This run uses the IHP SG13G2 PDK with a modified .lib file. The gates' delay, capacitance and power values were changed, so the results differ from those of the original IHP SG13G2. The other PDK files (.lef, .gds, wire RC) are unchanged.

==> src/rtl/mem_sequencer.sv <==
// Multi-cycle fetch/data sequencer letting the RV32 datapath share one single-port memory.
// Optional per-access watchdog built when MEM_SEQ_TIMEOUT_EN is defined.
module mem_sequencer #(
  parameter int unsigned TIMEOUT = 16
) (
  input  logic        clk,
  input  logic        reset,
  input  logic [31:0] pc,
  input  logic [31:0] d_addr,
  input  logic [31:0] d_wdata,
  output logic [31:0] instr,
  output logic [31:0] rdata,
  output logic        step,
  output logic        mem_req,
  output logic        mem_we,
  output logic [31:0] mem_addr,
  output logic [3:0]  mem_be,
  output logic [31:0] mem_wdata,
  input  logic [31:0] mem_rdata,
  input  logic        mem_ready,
  output logic        fault
);

  typedef enum logic [2:0] {
    StFetch,
    StExec,
    StData,
    StWb,
    StHalt
  } state_e;

  localparam logic [6:0] OpLoad  = 7'b0000011;
  localparam logic [6:0] OpStore = 7'b0100011;

  state_e      r_state;
  logic [31:0] r_instr;
  logic [31:0] r_rdata;
  logic        r_fault;

  logic        w_is_load;
  logic        w_is_store;
  logic        w_is_mem;
  logic [1:0]  w_size;
  logic        w_misalign;
  logic        w_timeout;
  logic [3:0]  w_st_be;
  logic [31:0] w_st_wdata;
  logic        w_unused_pc;

  assign w_is_load   = (r_instr[6:0] == OpLoad);
  assign w_is_store  = (r_instr[6:0] == OpStore);
  assign w_is_mem    = w_is_load | w_is_store;
  assign w_size      = r_instr[13:12];
  assign w_misalign  = ((w_size == 2'b01) && d_addr[0]) ||
                       ((w_size == 2'b10) && (d_addr[1:0] != 2'b00)) ||
                       (w_size == 2'b11);
  assign w_unused_pc = ^pc[1:0];

  // Store lane steering: narrow data replicated across all lanes, enables select the lane.
  always_comb begin
    w_st_be    = 4'b0000;
    w_st_wdata = 32'h0;
    unique case (w_size)
      2'b00: begin
        w_st_be    = 4'b0001 << d_addr[1:0];
        w_st_wdata = {4{d_wdata[7:0]}};
      end
      2'b01: begin
        w_st_be    = d_addr[1] ? 4'b1100 : 4'b0011;
        w_st_wdata = {2{d_wdata[15:0]}};
      end
      2'b10: begin
        w_st_be    = 4'b1111;
        w_st_wdata = d_wdata;
      end
      default: begin
        w_st_be    = 4'b0000;
        w_st_wdata = 32'h0;
      end
    endcase
  end

`ifdef MEM_SEQ_TIMEOUT_EN
  localparam int unsigned WaitW = $clog2(TIMEOUT + 1);

  logic [WaitW-1:0] r_wait_cnt;
  logic             w_waiting;

  assign w_waiting = ((r_state == StFetch) || (r_state == StData)) && !mem_ready;
  assign w_timeout = w_waiting && (r_wait_cnt == WaitW'(TIMEOUT - 1));

  // Any non-waiting cycle clears the count, so it restarts on every FETCH/DATA entry.
  always_ff @(posedge clk or posedge reset) begin
    if (reset) begin
      r_wait_cnt <= '0;
    end else if (w_waiting) begin
      r_wait_cnt <= r_wait_cnt + 1'b1;
    end else begin
      r_wait_cnt <= '0;
    end
  end
`else
  logic w_unused_timeout;

  assign w_unused_timeout = (TIMEOUT == 0);
  assign w_timeout        = 1'b0;
`endif

  always_ff @(posedge clk or posedge reset) begin
    if (reset) begin
      r_state <= StFetch;
      r_instr <= 32'h00000013;
      r_rdata <= 32'h0;
      r_fault <= 1'b0;
    end else begin
      unique case (r_state)
        StFetch: begin
          if (mem_ready) begin
            r_instr <= mem_rdata;
            r_state <= StExec;
          end else if (w_timeout) begin
            r_fault <= 1'b1;
            r_state <= StHalt;
          end
        end
        StExec: begin
          if (!w_is_mem) begin
            r_state <= StFetch;
          end else if (w_misalign) begin
            r_fault <= 1'b1;
            r_state <= StHalt;
          end else begin
            r_state <= StData;
          end
        end
        StData: begin
          if (mem_ready) begin
            if (w_is_load) begin
              r_rdata <= mem_rdata;
            end
            r_state <= StWb;
          end else if (w_timeout) begin
            r_fault <= 1'b1;
            r_state <= StHalt;
          end
        end
        StWb:    r_state <= StFetch;
        StHalt:  r_state <= StHalt;
        default: r_state <= StHalt;
      endcase
    end
  end

  // Memory and step outputs decode the registered state; reset gates them off immediately.
  always_comb begin
    step      = 1'b0;
    mem_req   = 1'b0;
    mem_we    = 1'b0;
    mem_addr  = 32'h0;
    mem_be    = 4'b0000;
    mem_wdata = 32'h0;
    if (!reset) begin
      unique case (r_state)
        StFetch: begin
          mem_req  = 1'b1;
          mem_addr = {pc[31:2], 2'b00};
        end
        StExec: begin
          step = !w_is_mem;
        end
        StData: begin
          mem_req  = 1'b1;
          mem_addr = {d_addr[31:2], 2'b00};
          if (w_is_store) begin
            mem_we    = 1'b1;
            mem_be    = w_st_be;
            mem_wdata = w_st_wdata;
          end
        end
        StWb: begin
          step = 1'b1;
        end
        StHalt: begin
          step = 1'b0;
        end
        default: begin
          step = 1'b0;
        end
      endcase
    end
  end

  assign instr = r_instr;
  assign rdata = r_rdata;
  assign fault = r_fault;

endmodule

==> config.mk <==
export PLATFORM = ihp-sg13g2
export DESIGN_NAME = mem_sequencer
export DESIGN_NICKNAME = d
export VERILOG_FILES = /design/src/rtl/mem_sequencer.sv
export SDC_FILE = /design/constraint.sdc
export NUM_CORES = 1
export LEC_CHECK = 0
export BUFFER_PORTS_ARGS = -buffer_cell sg13g2_buf_1
export CELL_PAD_IN_SITES_DETAIL_PLACEMENT = 2
export CELL_PAD_IN_SITES_GLOBAL_PLACEMENT = 2
export CORE_AREA = 18 18 188 191
export CTS_CLUSTER_SIZE = 5
export DETAILED_ROUTE_END_ITERATION = 8
export DIE_AREA = 0 0 206 209
export LIB_FILES = /design/modified/sg13g2_stdcell_typ_1p20V_25C.lib
export PLACE_DENSITY_LB_ADDON = 0.1
export REMOVE_ABC_BUFFERS = 1
export SLEW_MARGIN = 30
export SYNTH_ARGS = -nofsm -noshare
export SYNTH_HDL_FRONTEND = slang
export SYNTH_SLANG_ARGS = --single-unit
==> constraint.sdc <==
create_clock -name clk -period 3.1 [get_ports clk]
set_input_delay 0.155 -clock clk [delete_from_list [all_inputs] [get_ports clk]]
set_output_delay 0.155 -clock clk [all_outputs]
set_load 0.03 [all_outputs]
==> ihp-sg13g2_excerpts/config.mk <==
# Excerpt of ihp-sg13g2/config.mk
# A value set with ?= is a default, which the design's own settings replace.
export DONT_USE_CELLS += \
sg13g2_lgcp_1 \
sg13g2_sighold \
sg13g2_slgcp_1 \
sg13g2_dfrbp_2
export CORE_MARGIN ?= 17.5
export PLACE_DENSITY ?= 0.65
export MIN_ROUTING_LAYER    ?= Metal2
export MAX_ROUTING_LAYER    ?= Metal5
==> ihp-sg13g2_excerpts/tech.lef <==
# Excerpt of ihp-sg13g2/lef/sg13g2_tech.lef
LAYER Metal2
  TYPE ROUTING ;
  DIRECTION VERTICAL ;
  PITCH 0.48 ;
  WIDTH 0.20 ;
END Metal2
LAYER Metal3
  TYPE ROUTING ;
  DIRECTION HORIZONTAL ;
  PITCH 0.42 ;
  WIDTH 0.20 ;
END Metal3
LAYER Metal4
  TYPE ROUTING ;
  DIRECTION VERTICAL ;
  PITCH 0.48 ;
  WIDTH 0.20 ;
END Metal4
LAYER Metal5
  TYPE ROUTING ;
  DIRECTION HORIZONTAL ;
  PITCH 0.42 ;
  WIDTH 0.20 ;
END Metal5
# Excerpt of ihp-sg13g2/lef/sg13g2_stdcell.lef
SITE CoreSite
  CLASS CORE ;
  SIZE 0.48 BY 3.78 ;
END CoreSite
==> ihp-sg13g2_excerpts/setRC.tcl <==
# Excerpt of ihp-sg13g2/setRC.tcl
# kohm/um and pF/um, for estimates until the routed wires are extracted.
set_layer_rc -layer Metal2 -resistance 2.53519E-03 -capacitance 1.69121E-04
set_layer_rc -layer Metal3 -resistance 1.54329E-03 -capacitance 1.82832E-04
set_layer_rc -layer Metal4 -resistance 6.31424E-04 -capacitance 1.66454E-04
set_layer_rc -layer Metal5 -resistance 6.84051E-04 -capacitance 8.57431E-05
set_wire_rc -signal -resistance 2.07259E-03 -capacitance 1.73072E-04
set_wire_rc -clock -resistance 2.48603E-03 -capacitance 1.44812E-04
==> ihp-sg13g2_excerpts/modified/cells.lib <==
/* modified .lib: these are not the original PDK's values */
/* Excerpt of the modified library that the flow read. Cells: for some kinds of gate, the type with
   the most instances after synthesis of the first run. It also covers part of the worst setup path
   after layout of the first run. Delay tables are given for some arcs of that path, cut to the rows
   and columns near its slews and loads. Further tables are examples, with their first few index
   points only. Other cells, attributes and tables are omitted. */
/* /design/modified/sg13g2_stdcell_typ_1p20V_25C.lib (modified) */
library (sg13g2_stdcell_typ_1p20V_25C) {
  delay_model : table_lookup;
  capacitive_load_unit (1,pf);
  leakage_power_unit : "1pW";
  time_unit : "1ns";
  voltage_unit : "1V";
  nom_voltage : 1.2;
  power_lut_template (POWER_7x7ds1) {
    variable_1 : input_transition_time;
    variable_2 : total_output_net_capacitance;
  }
  lu_table_template (TIMING_DELAY_7x7ds1) {
    variable_1 : input_net_transition;
    variable_2 : total_output_net_capacitance;
  }
  power_lut_template (passive_POWER_7x1ds1) {
    variable_1 : input_transition_time;
  }
  cell (sg13g2_a22oi_1) {
    area : 10.8486;
    cell_leakage_power : 55.546;
    pin (Y) {
      direction : "output";
      function : "!((A1*A2)+(B1*B2))";
      timing () {
        related_pin : "A1";
        timing_sense : negative_unate;
        timing_type : combinational;
        cell_rise (TIMING_DELAY_7x7ds1) {
          index_1 ("0.0186, 0.0966, 0.174");
          index_2 ("0.001, 0.0234, 0.039");
          values ( \
            "0.089765, 0.308013, 0.45773", \
            "0.136166, 0.363301, 0.513637", \
            "0.16376, 0.409321, 0.561002" \
          );
        }
      }
      internal_power () {
        related_pin : "B2";
        rise_power (POWER_7x7ds1) {
          index_1 ("0.0186, 0.0966");
          index_2 ("0.001, 0.0234");
          values ( \
            "0.00352121, 0.00385371", \
            "0.00316088, 0.00354602" \
          );
        }
      }
    }
    pin (A1) {
      direction : "input";
      capacitance : 0.00328983;
      rise_capacitance : 0.0032654;
      fall_capacitance : 0.00331425;
    }
    pin (A2) {
      direction : "input";
      capacitance : 0.00328143;
      rise_capacitance : 0.00333588;
      fall_capacitance : 0.00322699;
    }
    pin (B1) {
      direction : "input";
      capacitance : 0.00322014;
      rise_capacitance : 0.00336555;
      fall_capacitance : 0.00307474;
    }
    pin (B2) {
      direction : "input";
      capacitance : 0.00319631;
      rise_capacitance : 0.00326352;
      fall_capacitance : 0.00312912;
    }
  }
  cell (sg13g2_and2_1) {
    area : 9.072;
    cell_leakage_power : 60.5484;
    pin (X) {
      direction : "output";
      function : "(A*B)";
    }
    pin (A) {
      direction : "input";
      capacitance : 0.00246628;
      rise_capacitance : 0.00246804;
      fall_capacitance : 0.00246452;
    }
    pin (B) {
      direction : "input";
      capacitance : 0.00246004;
      rise_capacitance : 0.00251181;
      fall_capacitance : 0.00240826;
    }
  }
  cell (sg13g2_and3_1) {
    area : 12.7008;
    pin (X) {
      direction : "output";
      function : "(A*B*C)";
      timing () {
        related_pin : "B";
        timing_sense : positive_unate;
        timing_type : combinational;
        cell_rise (TIMING_DELAY_7x7ds1) {
          index_1 ("0.0966, 0.174, 0.3294");
          index_2 ("0.001, 0.0234, 0.039");
          values ( \
            "0.146653, 0.232745, 0.282625", \
            "0.172388, 0.260362, 0.310354", \
            "0.210776, 0.302266, 0.352145" \
          );
        }
      }
    }
    pin (A) {
      direction : "input";
      capacitance : 0.00245965;
      rise_capacitance : 0.00245274;
      fall_capacitance : 0.00246655;
    }
    pin (B) {
      direction : "input";
      capacitance : 0.00243898;
      rise_capacitance : 0.00247983;
      fall_capacitance : 0.00239812;
    }
    pin (C) {
      direction : "input";
      capacitance : 0.00244681;
      rise_capacitance : 0.00249931;
      fall_capacitance : 0.0023943;
    }
  }
  cell (sg13g2_buf_1) {
    area : 7.2576;
    cell_leakage_power : 47.4363;
    pin (X) {
      direction : "output";
      function : "A";
      timing () {
        related_pin : "A";
        timing_sense : positive_unate;
        timing_type : combinational;
        cell_rise (TIMING_DELAY_7x7ds1) {
          index_1 ("0.0186, 0.0966, 0.174, 0.3294");
          index_2 ("0.001, 0.0234, 0.039, 0.0648");
          values ( \
            "0.0586471, 0.136072, 0.187491, 0.272366", \
            "0.0979097, 0.176089, 0.227592, 0.312334", \
            "0.12247, 0.201519, 0.252925, 0.337809", \
            "0.156831, 0.239191, 0.290499, 0.375" \
          );
        }
      }
    }
    pin (A) {
      direction : "input";
      capacitance : 0.00219549;
      rise_capacitance : 0.00222395;
      fall_capacitance : 0.00216703;
    }
  }
  cell (sg13g2_dfrbpq_1) {
    area : 48.9888;
    cell_leakage_power : 280.784;
    pin (Q) {
      direction : "output";
      function : "IQ";
      timing () {
        related_pin : "CLK";
        timing_sense : non_unate;
        timing_type : rising_edge;
        cell_fall (TIMING_DELAY_7x7ds1) {
          index_1 ("0.0186, 0.0966");
          index_2 ("0.001, 0.0234");
          values ( \
            "0.263827, 0.357592", \
            "0.328139, 0.422119" \
          );
        }
      }
    }
    pin (CLK) {
      direction : "input";
      capacitance : 0.00276968;
      rise_capacitance : 0.00296935;
      fall_capacitance : 0.00253673;
      internal_power () {
        rise_power (passive_POWER_7x1ds1) {
          index_1 ("0.0186, 0.0966");
          values ( \
            "0.00972118, 0.00938124" \
          );
        }
      }
    }
    pin (D) {
      direction : "input";
      capacitance : 0.00141962;
      rise_capacitance : 0.00140953;
      fall_capacitance : 0.00142972;
    }
    pin (RESET_B) {
      direction : "input";
      capacitance : 0.00508666;
      rise_capacitance : 0.00509659;
      fall_capacitance : 0.00507838;
    }
    ff (IQ,IQN) {
      clear : "RESET_B'";
      clocked_on : "CLK";
      next_state : "D";
    }
  }
  cell (sg13g2_inv_1) {
    area : 5.4432;
    cell_leakage_power : 39.692;
    pin (Y) {
      direction : "output";
      function : "!(A)";
      timing () {
        related_pin : "A";
        timing_sense : negative_unate;
        timing_type : combinational;
        cell_rise (TIMING_DELAY_7x7ds1) {
          index_1 ("0.0186, 0.0966, 0.174");
          index_2 ("0.0234, 0.039, 0.0648");
          values ( \
            "0.116309, 0.175548, 0.273336", \
            "0.174509, 0.236109, 0.334213", \
            "0.220611, 0.289395, 0.391756" \
          );
        }
      }
    }
    pin (A) {
      direction : "input";
      capacitance : 0.00358431;
      rise_capacitance : 0.003649;
      fall_capacitance : 0.00351964;
    }
  }
  cell (sg13g2_mux2_1) {
    area : 18.144;
    cell_leakage_power : 165.047;
    pin (X) {
      direction : "output";
      function : "(!S*A0)+(S*A1)";
      timing () {
        related_pin : "A0";
        timing_sense : positive_unate;
        timing_type : combinational;
        cell_rise (TIMING_DELAY_7x7ds1) {
          index_1 ("0.0186, 0.0966");
          index_2 ("0.001, 0.0234, 0.039");
          values ( \
            "0.119754, 0.2268, 0.294086", \
            "0.173586, 0.281136, 0.348568" \
          );
        }
      }
      internal_power () {
        related_pin : "S";
        rise_power (POWER_7x7ds1) {
          index_1 ("0.0186, 0.0966");
          index_2 ("0.001, 0.0234, 0.039");
          values ( \
            "0.0107106, 0.0111597, 0.0111921", \
            "0.0106028, 0.0110291, 0.0110981" \
          );
        }
      }
    }
    pin (A0) {
      direction : "input";
      capacitance : 0.00330885;
      rise_capacitance : 0.00335938;
      fall_capacitance : 0.00325832;
    }
    pin (A1) {
      direction : "input";
      capacitance : 0.00343269;
      rise_capacitance : 0.00348301;
      fall_capacitance : 0.00338236;
    }
    pin (S) {
      direction : "input";
      capacitance : 0.00600987;
      rise_capacitance : 0.00606494;
      fall_capacitance : 0.0059548;
    }
  }
  cell (sg13g2_nand2_1) {
    area : 7.2576;
    cell_leakage_power : 67.4338;
    pin (Y) {
      direction : "output";
      function : "!(A*B)";
    }
    pin (A) {
      direction : "input";
      capacitance : 0.00354969;
      rise_capacitance : 0.003601;
      fall_capacitance : 0.00349839;
    }
    pin (B) {
      direction : "input";
      capacitance : 0.00366309;
      rise_capacitance : 0.00380812;
      fall_capacitance : 0.00351805;
    }
  }
  cell (sg13g2_nand3_1) {
    area : 9.072;
    pin (Y) {
      direction : "output";
      function : "!(A*B*C)";
      timing () {
        related_pin : "C";
        timing_sense : negative_unate;
        timing_type : combinational;
        cell_fall (TIMING_DELAY_7x7ds1) {
          index_1 ("0.0966, 0.174, 0.3294");
          index_2 ("0.001, 0.0234");
          values ( \
            "0.106103, 0.286417", \
            "0.127858, 0.320234", \
            "0.157759, 0.378149" \
          );
        }
      }
    }
    pin (A) {
      direction : "input";
      capacitance : 0.00354212;
      rise_capacitance : 0.00358636;
      fall_capacitance : 0.00349787;
    }
    pin (B) {
      direction : "input";
      capacitance : 0.00370167;
      rise_capacitance : 0.00383134;
      fall_capacitance : 0.00357201;
    }
    pin (C) {
      direction : "input";
      capacitance : 0.00366438;
      rise_capacitance : 0.00381331;
      fall_capacitance : 0.00351545;
    }
  }
  cell (sg13g2_nor2_1) {
    area : 7.2576;
    cell_leakage_power : 49.7541;
    pin (Y) {
      direction : "output";
      function : "!(A+B)";
    }
    pin (A) {
      direction : "input";
      capacitance : 0.00325353;
      rise_capacitance : 0.00322303;
      fall_capacitance : 0.00328402;
    }
    pin (B) {
      direction : "input";
      capacitance : 0.00312339;
      rise_capacitance : 0.00320226;
      fall_capacitance : 0.00304451;
    }
  }
  cell (sg13g2_nor4_2) {
    area : 21.7728;
    pin (Y) {
      direction : "output";
      function : "!(A+B+C+D)";
      timing () {
        related_pin : "A";
        timing_sense : negative_unate;
        timing_type : combinational;
        cell_rise (TIMING_DELAY_7x7ds1) {
          index_1 ("0.0966, 0.174, 0.3294");
          index_2 ("0.001, 0.0468");
          values ( \
            "0.224122, 0.675877", \
            "0.251435, 0.707913", \
            "0.288537, 0.764197" \
          );
        }
      }
    }
    pin (A) {
      direction : "input";
      capacitance : 0.006162;
      rise_capacitance : 0.00609081;
      fall_capacitance : 0.00623318;
    }
    pin (B) {
      direction : "input";
      capacitance : 0.00611736;
      rise_capacitance : 0.0060988;
      fall_capacitance : 0.00613592;
    }
    pin (C) {
      direction : "input";
      capacitance : 0.0060691;
      rise_capacitance : 0.00609916;
      fall_capacitance : 0.00603905;
    }
    pin (D) {
      direction : "input";
      capacitance : 0.00592135;
      rise_capacitance : 0.00611899;
      fall_capacitance : 0.00572371;
    }
  }
  cell (sg13g2_o21ai_1) {
    area : 9.072;
    cell_leakage_power : 101.312;
    pin (Y) {
      direction : "output";
      function : "!((A1+A2)*B1)";
      timing () {
        related_pin : "A1";
        timing_sense : negative_unate;
        timing_type : combinational;
        cell_rise (TIMING_DELAY_7x7ds1) {
          index_1 ("0.0186, 0.0966");
          index_2 ("0.001, 0.0234, 0.039");
          values ( \
            "0.0715204, 0.239281, 0.354153", \
            "0.102023, 0.273954, 0.389129" \
          );
        }
      }
    }
    pin (A1) {
      direction : "input";
      capacitance : 0.00431558;
      rise_capacitance : 0.00443415;
      fall_capacitance : 0.00419702;
    }
    pin (A2) {
      direction : "input";
      capacitance : 0.00427597;
      rise_capacitance : 0.00451525;
      fall_capacitance : 0.00403668;
    }
    pin (B1) {
      direction : "input";
      capacitance : 0.00410833;
      rise_capacitance : 0.00422351;
      fall_capacitance : 0.00399314;
    }
  }
  cell (sg13g2_or2_2) {
    area : 10.8864;
    cell_leakage_power : 67.2476;
    pin (X) {
      direction : "output";
      function : "(A+B)";
      timing () {
        related_pin : "A";
        timing_sense : positive_unate;
        timing_type : combinational;
        cell_fall (TIMING_DELAY_7x7ds1) {
          index_1 ("0.0186, 0.0966, 0.174, 0.3294");
          index_2 ("0.001, 0.0468");
          values ( \
            "0.166385, 0.274645", \
            "0.20869, 0.31767", \
            "0.241377, 0.351846", \
            "0.292858, 0.408338" \
          );
        }
      }
    }
    pin (A) {
      direction : "input";
      capacitance : 0.00243153;
      rise_capacitance : 0.00241993;
      fall_capacitance : 0.00244314;
    }
    pin (B) {
      direction : "input";
      capacitance : 0.00226079;
      rise_capacitance : 0.00231267;
      fall_capacitance : 0.00220891;
    }
  }
  cell (sg13g2_tielo) {
    area : 7.2576;
    cell_leakage_power : 34.7088;
    pin (L_LO) {
      direction : "output";
      function : "0";
    }
  }
}
The following results are with the modified .lib, not the original.
Use of the excerpt's cells after synthesis of the first run
{ "synth_cell_usage": {"columns": ["lib_cell", "count", "total_area_um2"], "rows": [
  ["dfrbpq_1", 68, 3331.2],
  ["mux2_1", 59, 1070.5],
  ["nor2_1", 43, 312.1],
  ["a22oi_1", 30, 325.5],
  ["buf_1", 29, 210.5],
  ["o21ai_1", 22, 199.6],
  ["and2_1", 18, 163.3],
  ["nand2_1", 14, 101.6],
  ["inv_1", 10, 54.4],
  ["and3_1", 8, 101.6],
  ["nand3_1", 3, 27.2],
  ["nor4_2", 2, 43.5],
  ["or2_2", 1, 10.9],
  ["tielo", 1, 7.3],
  ["other types (10)", 56, 586.1],
  ["all cells", 364, 6545.2]
]} }

Slew, load and delay along the final worst setup path of the first run
Loads are pin plus wire capacitance. Wire resistance can move a delay away from a plain table lookup.
{ "layout_path_start": {"path_kind": "register to output", "launch_clk_at_ns": 0.3480} }
{ "layout_path_arcs": {"columns": ["lib_cell", "arc", "edges", "wire_delay_in_ns", "input_slew_ns", "fanout", "load_cap_pF", "cell_delay_ns", "out_arrival_ns"], "rows": [
  ["dfrbpq_1", "CLK->Q", "rise->fall", 0.0000, 0.0333, 3, 0.0205, 0.3576, 0.7056],
  ["nor4_2", "A->Y", "fall->rise", 0.0002, 0.1208, 2, 0.0104, 0.3262, 1.0320],
  ["nand3_1", "C->Y", "rise->fall", 0.0002, 0.2485, 2, 0.0108, 0.2323, 1.2644],
  ["or2_2", "A->X", "fall->fall", 0.0001, 0.1616, 6, 0.0318, 0.3097, 1.5741],
  ["inv_1", "A->Y", "fall->rise", 0.0009, 0.1073, 8, 0.0419, 0.2538, 1.8288],
  ["buf_1", "A->X", "rise->rise", 0.0014, 0.2440, 7, 0.0265, 0.2284, 2.0586],
  ["and3_1", "B->X", "rise->rise", 0.0004, 0.1360, 1, 0.0044, 0.1730, 2.2320],
  ["buf_1", "A->X", "rise->rise", 0.0000, 0.0448, 1, 0.0353, 0.1884, 2.4205]
]} }
{ "layout_capture": {"t_arrival_ns": 2.4211, "required_ns": 2.9450, "slack_ns": 0.5239} }

The following results are with the modified .lib, not the original.
==> summary.txt, run 1 <==
Clock tree
  – Maximum buffer depth of the clock tree: 2
  – H-tree Lvls: 4
  – Clk root buf: sg13g2_buf_8
  – Later-pin clock latency in the skew report: 0.35 ns
  – Number of CTS-inserted buffers: 17
  – Count of cells resized by post-cts repair: 0
  – Clock Pin Slew Worst Setup and Hold Paths: 0.03 ns
  – TritonCTS clock tree: built
  – Post-CTS setup buffers: 0
  – CTS Hold Buffers Added: 0
  – Clock sinks: 68

Worst hold path
  – HP Class: in2reg

Die
  – Total die area: 43100 sq um
  – Initial cell density of the core: 22.7%
  – Placement row count: 45
  – Total core area: 28800 sq um
  – Top Ports: 267
  – Chip width: 206 um
  – # Taps: 0
  – Die Y: 209 um

STA
  – Relative slew slack: 70.1%
  – Worst slew pin tran: 0.750 ns
  – Max-fanout violation count: 1
  – Pins over their slew limit: 0
  – Setup repair after global routing missed its margin: false
  – Final setup violating endpoints: 0
  – Worst setup margin: 0.524 ns
  – Achievable Freq: 0.388 GHz
  – Count of endpoints failing hold in the final timing report: 0
  – Maximum clock skew at final layout: 0.0106 ns
  – Fin crit share: 83.1%
  – Minimum clock period: 2.58 ns

Logic synthesis
  – Average footprint of a synthesized cell: 18.0 sq um
  – Number of instances in the synthesized netlist: 364
  – Library cells used by synthesis: 24
  – Fraction of the yosys area taken by sequential cells: 50.9%
  – Largest area contributor in the synthesized netlist: sg13g2_dfrbpq_1
  – Share of the synthesized area in the top cell type: 50.9%
  – Synthesized cell area: 6550 sq um
  – Leading post-synthesis cells by cell area: sg13g2_dfrbpq_1 51%, sg13g2_mux2_1 16%, sg13g2_a22oi_1 5.0%
  – Number of synthesis warnings: 1
  – Flip-flop and latch count after synthesis: 68

Layout
  – Layout area overhead: 44.2%
  – Final core utilization: 32.8%
  – # diodes: 0
  – Total area of multi-input combinational cells: 2870 sq um
  – Fraction of final layout cells sized beyond drive strength 1: 6.21%
  – Net count reported at finish: 797
  – Most frequent cells in the layout: 306 x sg13g2_buf_1, 68 x sg13g2_dfrbpq_1, 59 x sg13g2_mux2_1
  – Post-route non-filler standard cell count: 676
  – Layout fillers: 2055
  – Most common cell after layout, fill and taps aside: sg13g2_buf_1
  – Register cell area after layout: 3330 sq um

Job
  – Maxcap violations: 0

Global routing
  – Largest net degree at the start of global routing: 17
  – Total routing usage reported by global routing: 7.07%
  – Initial antenna violation count: 0
  – Total overflow reported by the global router: 0
  – Vias in the first global route: 4289
  – Global-route wire length before repair: 33800 um

Route
  – Total number of vias: 3730
  – DRC violation count after routing: 0
  – Drt via density: 5.52
  – Number of detailed-route iterations in the first pass: 4
  – Antenna Nets Post-Route: 0
  – Starting DRT DRC Count: 121
  – Routed length per placed instance: 34.7 um
  – Post-detailed-routing wire length: 23400 um

Critical path
  – Top fanout value on the critical path: 8
  – Crit Path Category: reg2out
  – Worst Path Required: 2.94 ns
  – Kind of launch point of the worst setup path: register
  – Endpoint class of the critical path: primary output
  – Critical path arrival: 2.42 ns

Pwr
  – Leakage: 0.732 uW
  – Overall Power: 4010 uW
  – Maximum ir drop on the vdd rail: 5320 uV
  – Power per cell area: 425 nW/um^2

Placement
  – Total placed cells including tap cells: 647
  – Post-DP HPWL: 20000 um
  – Port bufs: 262
  – RD Place Congestion: 0.551
  – Post-place setup slack: 0.539 ns

Outcome
  – Status: finished, violations left
  – Failing checks: fanout limit
-- registers in the layout, indices dropped and copies added (netlist names) --
name,cells
instr,32
rdata,32
r_state,3
fault,1
-- critical path, stage by stage (launching register included) --
cell	delay (ns)
sg13g2_dfrbpq_1	0.36
sg13g2_nor4_2	0.33
sg13g2_nand3_1	0.23
sg13g2_or2_2	0.31
sg13g2_inv_1	0.25
sg13g2_buf_1	0.23
sg13g2_and3_1	0.17
sg13g2_buf_1	0.19
-- Yosys cell counts --
cell type,number
sg13g2_dfrbpq_1,68
sg13g2_mux2_1,59
sg13g2_nor2_1,43
sg13g2_a21oi_1,30
sg13g2_a22oi_1,30
sg13g2_buf_1,29
sg13g2_o21ai_1,22
sg13g2_and2_1,18
sg13g2_nand2_1,14
sg13g2_nor2b_1,11
sg13g2_inv_1,10
sg13g2_and3_1,8
sg13g2_buf_8,3
sg13g2_nand2b_1,3
sg13g2_nand3_1,3
sg13g2_nor3_1,3
sg13g2_mux2_2,2
sg13g2_nor4_2,2
sg13g2_and4_1,1
sg13g2_nand3b_1,1
sg13g2_nand4_1,1
sg13g2_nor4_1,1
sg13g2_or2_2,1
sg13g2_tielo,1
-- cell type report --
class | count | share of cell area, %
flip-flops and latches | 68 | 35.3
tie cells | 2 | 0.154
repair buffers | 314 | 24.5
multi-input cells | 253 | 30.4
inverters | 10 | 0.577
clock buffers | 29 | 9.09
-- kinds of logic (layout without fill, tap and decap cells) --
| kind of cell | Yosys count | in the layout | synth area share, % |
|---|---|---|---|
| AND/OR/NAND/NOR | 110 | 110 | 14.7 |
| buffers and inverters | 42 | 353 | 5.13 |
| other | 1 | 2 | 0.111 |
| multiplexers | 61 | 61 | 17.0 |
| flip-flops | 68 | 68 | 50.9 |
| AO/OA/AOI/OAI | 82 | 82 | 12.2 |
-- layer usage --
metal	global-route usage [%]	vias up	wire length [um]
Metal1	-	1944	-
Metal2	16.4	1767	11900
Metal3	12.0	19	11300
Metal4	0.243	0	225
Metal5	0	-	0
-- power breakdown --
part	internal [uW]	switching, uW	total [uW]
clock	1050	309	1360
sequential	1310	115	1420
combinational	486	735	1220
total	2850	1160	4010
-- final timing paths --
check,from,end,slack [ns],depth (start not counted)
hold reg to reg,fault$_DFFE_PP0P_,fault$_DFFE_PP0P_,0.47,2
hold / removal,mem_ready,r_state[0]$_DFFE_PP0P_,0.05,2
setup reg to reg,instr[6]$_DFFE_PP0P_,rdata[20]$_DFFE_PP0P_,0.65,5
max in group asynchronous,reset,instr[26]$_DFFE_PP0P_,1.70,6
setup / recovery,instr[6]$_DFFE_PP0P_,mem_wdata[1],0.52,7
min in group asynchronous,reset,instr[6]$_DFFE_PP0P_,0.51,3
-- through the flow --
| step | instance area (sq um) | hold slack, ns | setup TNS (ns) |
|---|---|---|---|
| after floorplan | 6270 | 0.271 | -29.68 |
| after global placement | 8580 | 0.395 | 0 |
| after detailed placement | 8580 | 0.407 | 0 |
| after CTS | 9440 | 0.0318 | 0 |
| after global routing | 9440 | 0.0453 | 0 |
| final | 9440 | 0.0451 | 0 |
No activity file was read; power rests on OpenSTA's default activity.
==> run 2, diff against run 1 <==
--- a/config.mk
+++ b/config.mk
@@ -5,13 +5,14 @@
 export SDC_FILE = /design/constraint.sdc
 export NUM_CORES = 1
 export LEC_CHECK = 0
+export ABC_AREA = 1
 export BUFFER_PORTS_ARGS = -buffer_cell sg13g2_buf_1
 export CELL_PAD_IN_SITES_DETAIL_PLACEMENT = 2
 export CELL_PAD_IN_SITES_GLOBAL_PLACEMENT = 2
-export CORE_AREA = 18 18 188 191
+export CORE_AREA = 18 18 195 198
 export CTS_CLUSTER_SIZE = 5
 export DETAILED_ROUTE_END_ITERATION = 8
-export DIE_AREA = 0 0 206 209
+export DIE_AREA = 0 0 213 216
 export LIB_FILES = /design/modified/sg13g2_stdcell_typ_1p20V_25C.lib
 export PLACE_DENSITY_LB_ADDON = 0.1
 export REMOVE_ABC_BUFFERS = 1
==> constraint.sdc (replaced) <==
create_clock -name clk -period 2.08 [get_ports clk]
set_input_delay 0.104 -clock clk [delete_from_list [all_inputs] [get_ports clk]]
set_output_delay 0.104 -clock clk [all_outputs]
set_load 0.03 [all_outputs]
The following results are with the modified .lib, not the original.
==> summary.txt, run 2 <==
Outcome
  – Status: finished, violations left
  – Failing checks: fanout limit

Critical path
  – Crit Path Category: reg2out
  – Endpoint class of the critical path: primary output
  – Reg2Reg Capture Point: rdata[13]$_DFFE_PP0P_
  – Series of cell instances along the critical path: buf_4 -> inv_2 -> nand3_1 -> buf_2 -> buf_1 -> nor2_2 -> buf_8 -> nand4_1 -> nand2_2 -> buf_8
  – Startpoint of the worst-slack reg-to-reg timing path: r_state[2]$_DFFE_PP0P_
  – CP max stage cell: sg13g2_dfrbpq_2
  – Critical path arrival: 1.88 ns (-0.54 ns)
  – Worst Path Required: 1.98 ns (-0.96 ns)
  – R2R Setup Slk: 0.21 ns (-0.44 ns)
  – Delay of the slowest critical-path stage: 0.32 ns (-0.04 ns)
  – Kind of launch point of the worst setup path: register
  – Top fanout value on the critical path: 8 (unchanged)
  – Cell seen most often among critical-path stages: sg13g2_buf_8
  – FF-to-FF path depth: 10 (+5)

Logic synthesis
  – Share of the synthesized area in the top cell type: 46.9% (-4.0 points)
  – Average footprint of a synthesized cell: 13.4 sq um (-26%)
  – Largest area contributor in the synthesized netlist: sg13g2_dfrbpq_1
  – Leading post-synthesis cells by cell area: sg13g2_dfrbpq_1 47%, sg13g2_nand2_1 15%, sg13g2_o21ai_1 9.3%
  – Number of instances in the synthesized netlist: 532 (+46%)
  – Flip-flop and latch count after synthesis: 68 (unchanged)
  – Number of synthesis warnings: 1 (unchanged)
  – Leading post-synthesis cells by instance count: 148 x sg13g2_nand2_1, 86 x sg13g2_inv_1, 73 x sg13g2_o21ai_1, 68 x sg13g2_dfrbpq_1, 41 x sg13g2_a21oi_1
  – Most frequent cell after synthesis: sg13g2_nand2_1
  – Fraction of the yosys area taken by sequential cells: 46.9% (-4.0 points)
  – Top_reg_cell synth: sg13g2_dfrbpq_1
  – Library cells used by synthesis: 24 (unchanged)
  – Synthesized cell area: 7110 sq um (+8.6%)

Clock tree
  – Number of CTS-inserted buffers: 17 (unchanged)
  – H-tree Lvls: 4 (unchanged)
  – Clock sinks: 68 (unchanged)
  – TritonCTS clock tree: built
  – Clock Pin Slew Worst Setup and Hold Paths: 0.03 ns (about the same)
  – Clk root buf: sg13g2_buf_8
  – Maximum buffer depth of the clock tree: 2 (unchanged)
  – Later-pin clock latency in the skew report: 0.35 ns (about the same)

Pwr
  – Switching share of power: 15.0% (-14 points)
  – Maximum ir drop on the vdd rail: 8750 uV (+64%)
  – Cell internal power dissipation: 3120 uW (+9.6%)
  – Reported net switching power: 550 uW (-53%)
  – Proportion of power drawn by flip-flops and latches: 39.9% (+4.4 points)
  – Leakage: 0.771 uW (+5.2%)
  – Power per cell area: 329 nW/um^2 (-23%)
  – Share of power burned in the clock network: 55.5% (+22 points)
  – Share of total power in combinational logic: 4.5% (-26 points)

Placement
  – Post-DP HPWL: 22500 um (+12%)
  – Port bufs: 262 (unchanged)
  – Total placed cells including tap cells: 828 (+28%)
  – RD Place Congestion: 0.542 (-1.6%)

STA
  – Worst hold margin: 0.0111 ns (-0.0340 ns)
  – Final setup violating endpoints: 0 (unchanged)
  – Max-fanout violation count: 1 (unchanged)
  – Worst slew pin tran: 0.311 ns (-0.439 ns)
  – Fin crit share: 95.3%
  – Maximum clock skew at final layout: 0.00435 ns (-0.00629 ns)
  – Count of endpoints failing hold in the final timing report: 0 (unchanged)
  – Relative slew slack: 87.6% (+18 points)
  – Total negative slack for setup checks: 0 ns (unchanged)
  – Pins over their slew limit: 0 (unchanged)
  – Achievable Freq: 0.504 GHz
  – Setup repair after global routing missed its margin: true
  – Minimum clock period: 1.98 ns

Global routing
  – Metal3 track demand over resource: 13.1% (+1.1 points)
  – Most Crowded Layer GR: Metal2
  – Initial antenna violation count: 0 (unchanged)
  – Global-route wire length before repair: 39400 um (+17%)
  – Total overflow reported by the global router: 0 (unchanged)
  – Global-route track usage on Metal4: 0.0376% (-0.21 points)
  – Largest net degree at the start of global routing: 17 (unchanged)
  – Total routing usage reported by global routing: 7.54% (+0.46 points)
  – Metal2 Usage GRT: 17.4% (+0.96 points)
  – Vias in the first global route: 5275 (+23%)

Layout
  – Layout area overhead: 57.2%
  – Fraction of final layout cells sized beyond drive strength 1: 19.5% (+13 points)
  – Layout fillers: 2263 (+10%)
  – # diodes: 0 (unchanged)
  – Most frequent cells in the layout: 259 x sg13g2_buf_1, 144 x sg13g2_nand2_1, 79 x sg13g2_inv_1
  – Net count reported at finish: 1023 (+28%)
  – Post-route non-filler standard cell count: 902 (+33%)
  – Most common cell after layout, fill and taps aside: sg13g2_buf_1

Worst hold path
  – End point of the worst hold path: rdata[8]$_DFFE_PP0P_
  – Hold path startpoint: mem_rdata[8]
  – HP Class: in2reg
  – Worst Hold Depth: 3 (+1)

Die
  – Top Ports: 267 (unchanged)
  – Placement row count: 47 (+4.4%)
  – # Taps: 0 (unchanged)
  – Die Y: 216 um (+3.3%)
  – Chip width: 213 um (+3.4%)
  – Total die area: 46000 sq um (+6.9%)
  – Total core area: 31400 sq um (+8.9%)
  – Initial cell density of the core: 22.6% (-0.066 points)

Route
  – DRC violation count after routing: 0 (unchanged)
  – Drt via density: 5.15 (-6.8%)
  – Routed length per placed instance: 29.9 um (-14%)
  – Antenna Nets Post-Route: 0 (unchanged)
  – Starting DRT DRC Count: 123 (+1.7%)
  – Post-detailed-routing wire length: 26900 um (+15%)
  – Number of detailed-route iterations in the first pass: 4 (unchanged)
  – Total number of vias: 4641 (+24%)

Job
  – Maxcap violations: 0 (unchanged)
-- run 2: how the worst max path moves through the flow --
stage               cells past startpoint                   end                   start  slack (ns)
CTS                                    10         mem_wdata[24]    instr[4]$_DFFE_PP1P_        0.01
detailed placement                      8          mem_wdata[1]    instr[4]$_DFFE_PP1P_        0.07
floorplan                               5  rdata[0]$_DFFE_PP0P_    instr[2]$_DFFE_PP0P_       -2.06
global placement                        8          mem_wdata[2]    instr[4]$_DFFE_PP1P_        0.11
finish                                 10         mem_wdata[18]  r_state[2]$_DFFE_PP0P_         0.1
global route                            8         mem_wdata[18]  r_state[1]$_DFFE_PP0P_       -0.08
-- run 2: critical path: cells and delay by family (launching register included) --
family / cells / cell delay [ns]
AND/OR/NAND/NOR: 4 / 0.55
flip-flops: 1 / 0.32
buffers and inverters: 6 / 0.65
-- run 2: power by group through the flow --
stage	sequential [uW]	combinational, uW	clock (uW)
5_1_grt	1460	183	2140
2_1_floorplan	1480	25.3	0
6_report	1470	167	2040
4_1_cts	1470	168	2090
3_3_place_gp	1480	134	0
3_5_place_dp	1480	137	0
-- run 2: stage by stage --
step | total power (uW) | utilization [%] | instance area (sq um) | worst slack [ns]
after global placement | 1610 | 29.6 | 9290 | 0.107
final | 3670 | 35.6 | 11200 | 0.0977
after CTS | 3720 | 34.1 | 10700 | 0.0146
after detailed placement | 1620 | 29.6 | 9290 | 0.0681
after global routing | 3790 | 35.6 | 11200 | -0.0753
after floorplan | 1510 | - | 6750 | -2.06
-- run 2: area by class of cell --
cell class	instances	area, sq um	area share [%]
clock buffer	29	858	7.68
inverter	89	513	4.60
multi-input combinational	339	2940	26.3
timing repair buffer	375	3510	31.4
tie	2	14.5	0.130
sequential	68	3340	29.9
-- run 2: per-layer routing --
metal	wire length, um	vias up	share of wire, %
Metal1	-	2452	-
Metal2	13300	2149	49
Metal3	13300	38	50
Metal4	262	2	0.97
Metal5	7	-	0.026
-- run 2: kinds of logic (layout without fill, tap and decap cells) --
| logic type | count (synthesis) | after routing | synth area share [%] |
|---|---|---|---|
| other | 1 | 2 | 0.102 |
| AOI/OAI and AO/OA | 123 | 123 | 16.1 |
| and+or+nand+nor | 216 | 216 | 24.9 |
| DFF | 68 | 68 | 46.9 |
| buffers and inverters | 124 | 493 | 12.1 |
-- run 2: repair_timing --
action,4_1_cts,5_1_grt
resized for setup,52,73
endpoints found under the hold margin,26,0
setup buffers,8,16
pin swaps,7,13
hold buffers,21,0
endpoints found under the setup margin,66,81
==> run 3, diff against run 2 <==
--- a/config.mk
+++ b/config.mk
@@ -9,10 +9,10 @@
 export BUFFER_PORTS_ARGS = -buffer_cell sg13g2_buf_1
 export CELL_PAD_IN_SITES_DETAIL_PLACEMENT = 2
 export CELL_PAD_IN_SITES_GLOBAL_PLACEMENT = 2
-export CORE_AREA = 18 18 195 198
+export CORE_AREA = 18 18 188 191
 export CTS_CLUSTER_SIZE = 5
 export DETAILED_ROUTE_END_ITERATION = 8
-export DIE_AREA = 0 0 213 216
+export DIE_AREA = 0 0 206 209
 export LIB_FILES = /design/modified/sg13g2_stdcell_typ_1p20V_25C.lib
 export PLACE_DENSITY_LB_ADDON = 0.1
 export REMOVE_ABC_BUFFERS = 1
==> constraint.sdc (replaced) <==
create_clock -name clk -period 2.1 [get_ports clk]
set_input_delay 0.105 -clock clk [delete_from_list [all_inputs] [get_ports clk]]
set_output_delay 0.105 -clock clk [all_outputs]
set_load 0.03 [all_outputs]
The following results are with the modified .lib, not the original.
==> summary.txt, run 3 (synthesized netlist as in run 2, its figures left out) <==
Outcome
  – Status: finished, violations left
  – Failing checks: fanout limit

Die
  – Initial cell density of the core: 24.7% (+2.0 points)
  – Chip width: 206 um (-3.3%)
  – # Taps: 0 (unchanged)
  – Total core area: 28800 sq um (-8.2%)
  – Top Ports: 267 (unchanged)
  – Total die area: 43100 sq um (-6.4%)
  – Placement row count: 45 (-4.3%)
  – Die Y: 209 um (-3.2%)

STA
  – Achievable Freq: 0.509 GHz
  – Minimum clock period: 1.97 ns
  – Final setup violating endpoints: 0 (unchanged)
  – Total negative slack for setup checks: 0 ns (unchanged)
  – Count of endpoints failing hold in the final timing report: 0 (unchanged)
  – Maximum clock skew at final layout: 0.00514 ns (+0.000793 ns)
  – Worst setup margin: 0.134 ns (+0.0362 ns)
  – Max-fanout violation count: 1 (unchanged)
  – Worst hold margin: 0.0142 ns (+0.00309 ns)
  – Fin crit share: 93.6%
  – Relative slew slack: 88.9% (+1.3 points)
  – Worst slew pin tran: 0.279 ns (-0.0322 ns)
  – Setup repair after global routing missed its margin: true
  – Pins over their slew limit: 0 (unchanged)

Layout
  – Fraction of final layout cells sized beyond drive strength 1: 17.1% (-2.5 points)
  – Most frequent cells in the layout: 277 x sg13g2_buf_1, 148 x sg13g2_nand2_1, 81 x sg13g2_inv_1
  – Net count reported at finish: 1018 (-0.49%)
  – Most common cell after layout, fill and taps aside: sg13g2_buf_1
  – Layout Cell Area excl Fill: 10800 sq um (-3.4%)
  – Layout area overhead: 51.8%
  – # diodes: 0 (unchanged)

Worst hold path
  – HP Class: in2reg
  – Hold path startpoint: mem_rdata[4]
  – Worst Hold Depth: 2 (-1)
  – End point of the worst hold path: instr[4]$_DFFE_PP1P_

Placement
  – Port bufs: 262 (unchanged)
  – Post-DP HPWL: 22700 um (+0.68%)
  – Post-place setup slack: -0.132 ns (-0.200 ns)
  – RD Place Congestion: 0.551 (+1.7%)
  – Post-detailed-placement cell area: 9220 sq um (-0.68%)

Global routing
  – Total routing usage reported by global routing: 8.24% (+0.70 points)
  – Initial antenna violation count: 0 (unchanged)
  – Global-route wire length before repair: 39900 um (+1.1%)
  – Total overflow reported by the global router: 0 (unchanged)
  – Vias in the first global route: 5196 (-1.5%)
  – Largest net degree at the start of global routing: 17 (unchanged)

Pwr
  – Leakage: 0.684 uW (-11%)
  – Power per cell area: 337 nW/um^2 (+2.4%)
  – Share of power burned in the clock network: 55.7% (+0.2 points)
  – Maximum ir drop on the vdd rail: 7410 uV (-15%)
  – Share of total power in combinational logic: 4.3% (-0.2 points)
  – Cell internal power dissipation: 3090 uW (-1.2%)
  – Overall Power: 3630 uW (-1.1%)
  – Switching share of power: 15.0% (+0.038 points)
  – Reported net switching power: 545 uW (-0.88%)
  – Proportion of power drawn by flip-flops and latches: 40.0% (about the same)

Critical path
  – Reg2Reg Capture Point: rdata[1]$_DFFE_PP0P_
  – CP max stage cell: sg13g2_dfrbpq_2
  – Critical path arrival: 1.86 ns (-0.02 ns)
  – Delay of the slowest critical-path stage: 0.34 ns (+0.02 ns)
  – Crit Path Category: reg2out
  – Largest delay contributor family on the critical path: buffers and inverters
  – Startpoint of the worst-slack reg-to-reg timing path: r_state[2]$_DFFE_PP0P_
  – Buffers plus inverters on the worst setup path: 5 (-1)
  – R2R Setup Slk: 0.20 ns (about the same)
  – Kind of launch point of the worst setup path: register
  – Top fanout value on the critical path: 7 (-1)
  – FF-to-FF path depth: 9 (-1)
  – Endpoint class of the critical path: primary output
  – Series of cell instances along the critical path: nor2_2 -> buf_1 -> nand3_1 -> nor2_2 -> buf_8 -> inv_4 -> buf_1 -> nor2_2 -> buf_1
  – Worst Path Required: 2.00 ns (+0.02 ns)

Job
  – Maxcap violations: 0 (unchanged)

Clock tree
  – Maximum buffer depth of the clock tree: 2 (unchanged)
  – Clk root buf: sg13g2_buf_8
  – H-tree Lvls: 4 (unchanged)
  – TritonCTS clock tree: built
  – Number of CTS-inserted buffers: 17 (unchanged)
  – Later-pin clock latency in the skew report: 0.35 ns (about the same)
  – Clock sinks: 68 (unchanged)
  – Clock Pin Slew Worst Setup and Hold Paths: 0.03 ns (about the same)

Route
  – Post-detailed-routing wire length: 26900 um (-0.22%)
  – DRC violation count after routing: 0 (unchanged)
  – Antenna Nets Post-Route: 0 (unchanged)
  – Drt via density: 5.15 (about the same)
  – Total number of vias: 4617 (-0.52%)
  – Starting DRT DRC Count: 144 (+17%)
  – Number of detailed-route iterations in the first pass: 4 (unchanged)
  – Routed length per placed instance: 30.0 um (+0.34%)
## run 3: cell types whose count changed in the layout (fill, tap and decap cells not counted), moves of 3 or more
cell / delta
sg13g2_buf_1: +18
sg13g2_buf_8: -16
sg13g2_buf_4: -5
sg13g2_nand2_1: +4
sg13g2_nand2_2: -4
sg13g2_a21oi_1: -3
sg13g2_a21oi_2: +3
## run 3: worst reg2reg max path, stage by stage (launching register included)
cell             delay (ns)
sg13g2_dfrbpq_2        0.34
sg13g2_nor2_2          0.14
sg13g2_buf_1           0.13
sg13g2_nand4_1         0.16
sg13g2_nor2_2          0.22
sg13g2_buf_1           0.13
sg13g2_buf_1           0.11
sg13g2_buf_1           0.23
sg13g2_nand2_1         0.12
sg13g2_o21ai_1         0.08
## run 3: cell type report
class | instances | area, sq um
Clock buffer | 29 | 858
Fill cell | 2077 | 18000
Inverter | 89 | 506
Multi-Input combinational cell | 339 | 2940
Sequential cell | 68 | 3340
Tie cell | 2 | 14.5
Timing Repair Buffer | 370 | 3130
## run 3: how the worst max path moves through the flow
| stage | start | slack (ns) | cells past startpoint | endpoint |
|---|---|---|---|---|
| floorplan | instr[2]$_DFFE_PP0P_ | -2.04 | 5 | rdata[0]$_DFFE_PP0P_ |
| global placement | instr[4]$_DFFE_PP1P_ | 0.02 | 8 | rdata[28]$_DFFE_PP0P_ |
| detailed placement | instr[4]$_DFFE_PP1P_ | -0.13 | 10 | rdata[8]$_DFFE_PP0P_ |
| CTS | r_state[2]$_DFFE_PP0P_ | 0.0002 | 8 | mem_addr[22] |
| global route | r_state[2]$_DFFE_PP0P_ | -0.009 | 8 | mem_addr[25] |
| finish | r_state[2]$_DFFE_PP0P_ | 0.13 | 9 | mem_wdata[8] |
## run 3: metal layers
metal   wire length [um]  vias up  GRT usage [%]
Metal3             12800       28           13.9
Metal5                 0        -              0
Metal2             13800     2140           19.5
Metal4               252        0          0.121
Metal1                 -     2449              -
## run 3: per-stage QoR
| step | cells | util, % |
|---|---|---|
| 2_1_floorplan | 498 | - |
| 3_3_place_gp | 834 | 32.0 |
| 3_5_place_dp | 835 | 32.0 |
| 4_1_cts | 888 | 36.6 |
| 5_1_grt | 897 | 37.4 |
| 6_report | 897 | 37.4 |
## run 3: power by group through the flow
stage | combinational [uW] | clock [uW] | sequential, uW
3_3_place_gp | 126 | 0 | 1470
6_report | 157 | 2020 | 1450
5_1_grt | 174 | 2120 | 1450
3_5_place_dp | 130 | 0 | 1470
2_1_floorplan | 25.0 | 0 | 1470
4_1_cts | 157 | 2060 | 1450
## run 3: what timing repair did
action / 4_1_cts / 5_1_grt
hold buffers: 19 / 1
setup endpoints to repair: 72 / 70
setup buffers: 5 / 8
resized for setup: 46 / 51
pin swaps: 3 / 4
hold endpoints to repair: 22 / 1
